**src/rtl/mem_arbiter_if.sv**
```systemverilog
// Cache-side request/response and RAM-side strobe bundle for mem_arbiter.
interface mem_arbiter_if #(
    parameter int unsigned ADDR_W = 32
);
    logic              iREN;
    logic [ADDR_W-1:0] iaddr;
    logic              iwait;
    logic [ADDR_W-1:0] iload;

    logic              dREN;
    logic              dWEN;
    logic [ADDR_W-1:0] daddr;
    logic [ADDR_W-1:0] dstore;
    logic              dwait;
    logic [ADDR_W-1:0] dload;

    logic              ramREN;
    logic              ramWEN;
    logic [ADDR_W-1:0] ramaddr;
    logic [ADDR_W-1:0] ramstore;
    logic [ADDR_W-1:0] ramload;
    logic [1:0]        ramstate;

    // Arbiter side: consumes cache requests and RAM status, drives the rest.
    modport slave (
        input  iREN, iaddr, dREN, dWEN, daddr, dstore, ramload, ramstate,
        output iwait, iload, dwait, dload, ramREN, ramWEN, ramaddr, ramstore
    );

    // Environment side: the two caches plus the RAM.
    modport master (
        output iREN, iaddr, dREN, dWEN, daddr, dstore, ramload, ramstate,
        input  iwait, iload, dwait, dload, ramREN, ramWEN, ramaddr, ramstore
    );
endinterface

```
**src/rtl/mem_arbiter.sv**
```systemverilog
// Two-requester RAM arbiter: dcache has priority, icache gets the port after
// DBURST_MAX back-to-back dcache words. Optional transfer/stall counters are
// compiled in with `define MEM_ARB_STATS_EN.
module mem_arbiter #(
    parameter int unsigned DBURST_MAX = 2,
    parameter int unsigned ADDR_W     = 32
) (
    input  logic         CLK,
    input  logic         RST,
    mem_arbiter_if.slave bus
`ifdef MEM_ARB_STATS_EN
    ,
    output logic [31:0]  dxfer_cnt,
    output logic [31:0]  ixfer_cnt,
    output logic [31:0]  stall_cnt
`endif
);
    localparam int unsigned CNT_W     = 2;
    localparam logic [1:0]  RS_ACCESS = 2'd2;
    localparam logic [CNT_W-1:0] CNT_MAX = '1;

    typedef enum logic [1:0] {
        IDLE    = 2'd0,
        SERVE_D = 2'd1,
        SERVE_I = 2'd2
    } state_t;

    state_t           state;
    state_t           state_next;
    logic [CNT_W-1:0] dcnt;

    logic dreq;
    logic access;
    logic d_done;
    logic i_done;
    logic burst_full;

    logic              ren_c;
    logic              wen_c;
    logic [ADDR_W-1:0] addr_c;
    logic [ADDR_W-1:0] store_c;
    logic              iwait_c;
    logic              dwait_c;
    logic [ADDR_W-1:0] iload_c;
    logic [ADDR_W-1:0] dload_c;

    assign dreq       = bus.dREN | bus.dWEN;
    assign access     = (bus.ramstate == RS_ACCESS);
    assign d_done     = (state == SERVE_D) && dreq && access;
    assign i_done     = (state == SERVE_I) && bus.iREN && access;
    assign burst_full = (32'(dcnt) + 32'd1) >= 32'(DBURST_MAX);

    // State register.
    always_ff @(posedge CLK) begin
        if (RST) begin
            state <= IDLE;
        end else begin
            state <= state_next;
        end
    end

    // Next-state: dropped request abandons, completion re-arbitrates, else hold.
    always_comb begin
        state_next = state;
        case (state)
            IDLE: begin
                if (dreq) begin
                    state_next = SERVE_D;
                end else if (bus.iREN) begin
                    state_next = SERVE_I;
                end
            end
            SERVE_D: begin
                if (!dreq) begin
                    state_next = IDLE;
                end else if (access && bus.iREN && burst_full) begin
                    state_next = SERVE_I;
                end
            end
            SERVE_I: begin
                if (!bus.iREN) begin
                    state_next = IDLE;
                end else if (access && dreq) begin
                    state_next = SERVE_D;
                end
            end
            default: state_next = IDLE;
        endcase
    end

    // Outputs: route the granted requester to RAM, release wait on ACCESS.
    always_comb begin
        ren_c   = 1'b0;
        wen_c   = 1'b0;
        addr_c  = '0;
        store_c = '0;
        iwait_c = 1'b1;
        dwait_c = 1'b1;
        iload_c = '0;
        dload_c = '0;
        case (state)
            SERVE_D: begin
                wen_c   = bus.dWEN;
                ren_c   = bus.dREN & ~bus.dWEN;
                addr_c  = bus.daddr;
                store_c = bus.dstore;
                if (d_done) begin
                    dwait_c = 1'b0;
                    dload_c = bus.ramload;
                end
            end
            SERVE_I: begin
                ren_c  = bus.iREN;
                addr_c = bus.iaddr;
                if (i_done) begin
                    iwait_c = 1'b0;
                    iload_c = bus.ramload;
                end
            end
            default: begin
            end
        endcase
    end

    assign bus.ramREN   = ren_c;
    assign bus.ramWEN   = wen_c;
    assign bus.ramaddr  = addr_c;
    assign bus.ramstore = store_c;
    assign bus.iwait    = iwait_c;
    assign bus.dwait    = dwait_c;
    assign bus.iload    = iload_c;
    assign bus.dload    = dload_c;

    // Burst counter: counts dcache words, cleared whenever dcache loses the grant.
    always_ff @(posedge CLK) begin
        if (RST) begin
            dcnt <= '0;
        end else if (state_next != SERVE_D) begin
            dcnt <= '0;
        end else if (d_done && (32'(dcnt) < 32'(DBURST_MAX)) && (dcnt != CNT_MAX)) begin
            dcnt <= dcnt + CNT_W'(1);
        end
    end

`ifdef MEM_ARB_STATS_EN
    // Completed-transfer and icache stall counters, wrapping modulo 2^32.
    always_ff @(posedge CLK) begin
        if (RST) begin
            dxfer_cnt <= '0;
            ixfer_cnt <= '0;
            stall_cnt <= '0;
        end else begin
            if (d_done) begin
                dxfer_cnt <= dxfer_cnt + 32'd1;
            end
            if (i_done) begin
                ixfer_cnt <= ixfer_cnt + 32'd1;
            end
            if ((state == SERVE_D) && bus.iREN) begin
                stall_cnt <= stall_cnt + 32'd1;
            end
        end
    end
`endif
endmodule

```
**src/flat_wrapper.sv**
```systemverilog
// flat-port wrapper written by rule: the top's interface ports become plain ports
module mem_arbiter_flat 
#(
    parameter int unsigned DBURST_MAX = 2,
    parameter int unsigned ADDR_W     = 32
)
  (CLK, RST, bus_iREN, bus_iaddr, bus_dREN, bus_dWEN, bus_daddr, bus_dstore, bus_ramload, bus_ramstate, bus_iwait, bus_iload, bus_dwait, bus_dload, bus_ramREN, bus_ramWEN, bus_ramaddr, bus_ramstore);
  mem_arbiter_if #(.ADDR_W(ADDR_W)) bus_i ();
  input  logic CLK;
  input  logic RST;
  input wire logic [$bits(bus_i.iREN)-1:0] bus_iREN;
  input wire logic [$bits(bus_i.iaddr)-1:0] bus_iaddr;
  input wire logic [$bits(bus_i.dREN)-1:0] bus_dREN;
  input wire logic [$bits(bus_i.dWEN)-1:0] bus_dWEN;
  input wire logic [$bits(bus_i.daddr)-1:0] bus_daddr;
  input wire logic [$bits(bus_i.dstore)-1:0] bus_dstore;
  input wire logic [$bits(bus_i.ramload)-1:0] bus_ramload;
  input wire logic [$bits(bus_i.ramstate)-1:0] bus_ramstate;
  output wire logic [$bits(bus_i.iwait)-1:0] bus_iwait;
  output wire logic [$bits(bus_i.iload)-1:0] bus_iload;
  output wire logic [$bits(bus_i.dwait)-1:0] bus_dwait;
  output wire logic [$bits(bus_i.dload)-1:0] bus_dload;
  output wire logic [$bits(bus_i.ramREN)-1:0] bus_ramREN;
  output wire logic [$bits(bus_i.ramWEN)-1:0] bus_ramWEN;
  output wire logic [$bits(bus_i.ramaddr)-1:0] bus_ramaddr;
  output wire logic [$bits(bus_i.ramstore)-1:0] bus_ramstore;
  assign bus_i.iREN = bus_iREN;
  assign bus_i.iaddr = bus_iaddr;
  assign bus_i.dREN = bus_dREN;
  assign bus_i.dWEN = bus_dWEN;
  assign bus_i.daddr = bus_daddr;
  assign bus_i.dstore = bus_dstore;
  assign bus_i.ramload = bus_ramload;
  assign bus_i.ramstate = bus_ramstate;
  assign bus_iwait = bus_i.iwait;
  assign bus_iload = bus_i.iload;
  assign bus_dwait = bus_i.dwait;
  assign bus_dload = bus_i.dload;
  assign bus_ramREN = bus_i.ramREN;
  assign bus_ramWEN = bus_i.ramWEN;
  assign bus_ramaddr = bus_i.ramaddr;
  assign bus_ramstore = bus_i.ramstore;
  mem_arbiter #(.DBURST_MAX(DBURST_MAX), .ADDR_W(ADDR_W)) u_core (.CLK(CLK), .RST(RST), .bus(bus_i));
endmodule
```
**config.mk**
```make
export PLATFORM = ihp-sg13g2
export DESIGN_NAME = mem_arbiter_flat
export DESIGN_NICKNAME = d
export VERILOG_FILES = /design/src/rtl/mem_arbiter_if.sv /design/src/rtl/mem_arbiter.sv /design/src/flat_wrapper.sv
export SDC_FILE = /design/constraint.sdc
export NUM_CORES = 1
export LEC_CHECK = 0
export ABC_AREA = 1
export CAP_MARGIN = 30
export CORE_AREA = 18 18 87 90
export CTS_BUF_LIST = sg13g2_buf_2
export DETAILED_ROUTE_END_ITERATION = 7
export DIE_AREA = 0 0 105 108
export DONT_BUFFER_PORTS = 1
export GPL_ROUTABILITY_DRIVEN = 0
export MAX_ROUTING_LAYER = Metal4
export PLACE_DENSITY = 0.65
export SYNTH_ARGS = -nofsm -noshare
export SYNTH_HDL_FRONTEND = slang
export SYNTH_SLANG_ARGS = --single-unit
```
**constraint.sdc**
```tcl
create_clock -name CLK -period 2.4 [get_ports CLK]
set_input_delay 0.72 -clock CLK [delete_from_list [all_inputs] [get_ports CLK]]
set_output_delay 0.72 -clock CLK [all_outputs]
set_load 0.02 [all_outputs]
```
## After elaboration in Yosys (flattened, before gate mapping)

Index checks and enable logic that the tools add are counted.

- Bits in registers: 4
- Input bits: 135
- Word-level logic and storage cells: 44

- Add/sub/neg operators: 2
- $lt $le $gt $ge: 2
- Equal/unequal tests: 5
- Multiplexer cells: 19
- Bitwise operators: 3
- Reductions and logical operators: 11

Operators with widths:

| operator | number |
|---|---|
| $mux 32 | 5 |
| $pmux 32 s2 | 1 |
| $ge 32x2->1 const B | 1 |
| $mux 2 | 6 |
| $logic_and 1x1->1 | 9 |
| $pmux 2 s3 | 1 |
| $mux 1 | 5 |
| $eq 2x2->1 const B | 2 |
| $add 2x1->3 const B | 1 |
| $add 2x1->2 const B | 1 |
| $eq 2x1->1 const B | 1 |
| $logic_not 2->1 | 1 |
| $lt 2x2->1 const B | 1 |
| $ne 2x1->1 const B | 1 |
| $ne 2x2->1 const B | 1 |
| $pmux 1 s2 | 1 |
| $reduce_or 2->1 | 1 |
| $and 1x1->1 | 1 |
| $not 1->1 | 1 |
| $or 1x1->1 | 1 |

## Logic depth before layout (Yosys ltp)

- Depth after elaboration: 8
- Mapped depth: 8
- Mapped depth without buffers: 8

## Least setup slack after synthesis

OpenSTA, ideal clock, no wires.

- Kind: input -> output
- Start point: in bus_ramstate[0]
- End point: out bus_iload[22]
- Arrival time: 1.311 ns
- Data required time: 1.680 ns
- Slack: 0.369 ns
- Cell stages on the path: 6
- Path buffers: 1
- Cell sequence: inv_1 -> nand2_1 -> inv_1 -> nand2_2 -> buf_2 -> nor2_1

- Cells in the longest elaborated chain, start to end: 4

RTL lines:

| element | RTL line | source |
|---|---|---|
| start: declaration | flat_wrapper.sv:18 | `input wire logic [$bits(bus_i.ramstate)-1:0] bus_ramstate;` |
| $eq 2x2->1 | mem_arbiter.sv:48 | `assign access = (bus.ramstate == RS_ACCESS);` |
| $logic_and 1x1->1 | mem_arbiter.sv:50 | `assign i_done = (state == SERVE_I) && bus.iREN && access;` |
| $mux 32 | mem_arbiter.sv:115 | `if (i_done) begin` |
| $mux 32 | mem_arbiter.sv:101 | `case (state)` |
| end: declaration | flat_wrapper.sv:20 | `output wire logic [$bits(bus_i.iload)-1:0] bus_iload;` |

Every way passes these cells.

## Worst setup path after layout

- Start point: in bus_ramstate[0]
- End point: out bus_dload[0]

- Cells in the longest elaborated chain, start to end: 4

RTL lines:

| element | RTL line | source |
|---|---|---|
| $eq 2x2->1 | mem_arbiter.sv:48 |  |
| $logic_and 1x1->1 | mem_arbiter.sv:49 | `assign d_done = (state == SERVE_D) && dreq && access;` |
| $mux 32 | mem_arbiter.sv:107 | `if (d_done) begin` |
| $mux 32 | mem_arbiter.sv:101 |  |
| end: declaration | flat_wrapper.sv:22 | `output wire logic [$bits(bus_i.dload)-1:0] bus_dload;` |

Every way passes these cells.

==> impl_metrics.csv <==
group,metric,value,unit
global_route,grt_antenna_before_repair,0,
cts,numClockSinks,4,
global_route,grt_max_degree,9,
floorplan,tap_cells,0,
final_layout,fin_util,54.3,%
pwr,sw_frac_of_total,45.1,%
timing,setup_viol,0,
timing,clock-skew-final,0.00240,ns
timing,clock.fmax,461,MHz
flow_run,maxCapViolCount,0,
placement,port_buffers,0,
final_layout,fin_cells,318,
pwr,ir_worst_vdd,1.74,mV
critical_path,critPathKind,"in -> out",
placement,dp_hpwl,8820,microns
cts,cts_buffers,3,
floorplan,initial_utilization,49.1,%
routing,dr_wl_metal4,176,microns
cts,clk_pin_slew,0.03,ns
routing,wl_metal2,4460,microns
routing,highest_layer,"Metal4",
floorplan,io-pin-count,267,
global_route,overflow,0,
routing,wirelength,9380,microns
final_layout,final_common_cell,"inv_1",
floorplan,core_area,0.00467,sq mm
timing,rsz0062_at_grt,"false",
timing,period_share,90.4,%
critical_path,slowest_delay,0.22,ns
critical_path,required,1.68,ns
final_layout,nNetsFinal,455,
min_path,hold_path.class,"reg -> reg",
routing,antenna_left,0,
critical_path,slowest_stage,"nor2_1",
cts,cts_hold_repair.buffers,0,
pwr,power_density,109,mW/mm^2
floorplan,die_x,105,microns
routing,wl_per_cell,29.5,microns
final_layout,diodes,0,
synthesis,ys_seq_area_share,8.54,%
global_route,first_global_vias,1629,
synthesis,avgSynthCellArea,8.02,sq um
pwr,clkPwrFrac,13.9,%
pwr,seq_power_share,33.9,%
pwr,p_switching,125,uW
critical_path,cp.arrival,1.45,ns
cts,cts-root-buf,"buf_2",
routing,viasPerCell,5.15,
floorplan,die_h,108,microns
global_route,grt_pass1_wl,12600,microns
routing,drc,0,
synthesis,synthCells,286,
cts,cts_tree,"built",
final_layout,final_cell_mix,"inv_1, nor2_1, nand2_1, nor2b_1, o21ai_1",
routing,drt-initial-drc-count,63,
critical_path,path_cells,"inv_1 -> nand2_1 -> nor3_2 -> inv_2 -> buf_1 -> nor2_1",
critical_path,path_max_fanout,8,
synthesis,synth_cell_types,19,
synthesis,ys_ff_latch,4,
routing,wl_metal3,4740,microns
outcome,status,"completed",
final_layout,drive_gt1_share,8.49,%
timing,tns,0,ns
pwr,leakage,0.141,uW
final_layout,area_delta_synth_final,10.5,%
timing,fin_crit,2.17,ns
floorplan,rows,18,
cts,clk_latency,0.13,ns
cts,cts_resized,0,
synthesis,synthFlopType,"dfrbpq_1",
cts,htree_levels,1,
pwr,p_int,152,uW
critical_path,critPathCaptureType,"primary output",
placement,place_inst,315,
synthesis,synth_warnings,1,
final_layout,nFillCells,300,
timing,drv_fanout,0,
synthesis,syn_area,0.00229,sq mm
floorplan,dieArea,0.0113,sq mm
timing,hold_violations,0,
timing,worst_slew_margin_rel,88.2,%
timing,tightest_slew,0.297,ns
critical_path,cp-start-kind,"primary input",
routing,vias,1638,
global_route,grt.total_usage,14.3,%
cts,clk_path_buf_depth,2,
pwr,power_frac_comb,52.3,%
routing,drtPass1Iterations,4,
cts,cts_setup_buffers,0,
timing,slew_viol_final,0,
-- per-stage QoR --
step | power [uW] | hold WS, ns | setup slack, ns | area (sq um)
after global placement | 238 | 0.283 | 0.252 | 2510
after global routing | 296 | 0.304 | 0.124 | 2530
final | 276 | 0.292 | 0.231 | 2530
after detailed placement | 239 | 0.283 | 0.226 | 2510
after floorplan | 218 | 0.267 | 0.369 | 2320
after CTS | 278 | 0.292 | 0.226 | 2530
-- critical path, delay by kind of cell --
family,cells,cell delay [ns]
and+or+nand+nor,3,0.46
buffers and inverters,3,0.27
-- path summary, 6_finish.rpt --
path | startpoint | end | slack [ns] | cells past startpoint
worst max-delay path | bus_ramstate[0] | bus_dload[0] | 0.23 | 6
worst min-delay path | u_core.dcnt[1]$_SDFFE_PP0P_ | u_core.dcnt[1]$_SDFFE_PP0P_ | 0.29 | 2
worst max register to register | u_core.state[1]$_SDFF_PP0_ | u_core.dcnt[0]$_SDFFE_PP0P_ | 1.55 | 7
worst min register to register | u_core.dcnt[1]$_SDFFE_PP0P_ | u_core.dcnt[1]$_SDFFE_PP0P_ | 0.29 | 2
-- logic make-up after synthesis --
kind of cell	Yosys count	share of synthesized area [%]
and+or+nand+nor	155	52.9
buffers and inverters	91	24.3
AOI/OAI and AO/OA	35	13.9
DFF	4	8.54
other	1	0.316
-- sequential cells by signal, summed over array words and instances, names as in the netlist --
name	cells
u_core.state	2
u_core.dcnt	2
-- synthesized netlist by cell type (2+ instances only) --
cell type / n / share of area (%)
inv_1: 73 / 17
inv_2: 2 / 0.63
nand2_1: 42 / 13
nand2_2: 2 / 0.95
buf_2: 8 / 3.2
a21oi_1: 2 / 0.79
dfrbpq_1: 4 / 8.5
nand3_1: 3 / 1.2
nor2_1: 72 / 23
buf_4: 2 / 1.3
buf_1: 6 / 1.9
nor2b_1: 32 / 13
o21ai_1: 32 / 13
-- per-layer routing --
| metal | GRT usage [%] | vias up |
|---|---|---|
| Metal4 | 0 | 0 |
| Metal2 | 23.5 | 739 |
| Metal5 | - | - |
| Metal3 | 18.2 | 24 |
| Metal1 | - | 875 |
-- power by group through the flow --
stage / logic (uW) / registers (uW) / clock network (uW)
3_3_place_gp: 144 / 94.3 / 0
3_5_place_dp: 145 / 94.3 / 0
6_report: 144 / 93.6 / 38.4
2_1_floorplan: 124 / 94.0 / 0
4_1_cts: 145 / 93.5 / 39.1
5_1_grt: 157 / 93.6 / 44.8
-- final cells by class --
type / count / area [sq um] / area share [%]
multi-input cells: 190 / 1530 / 60.5
inverters: 75 / 412 / 16.2
repair buffers: 42 / 337 / 13.3
flip-flops and latches: 4 / 196 / 7.73
tie cells: 4 / 29.0 / 1.15
clock buffers: 3 / 27.2 / 1.07
Note: power is estimated with default switching activity, not from simulation.
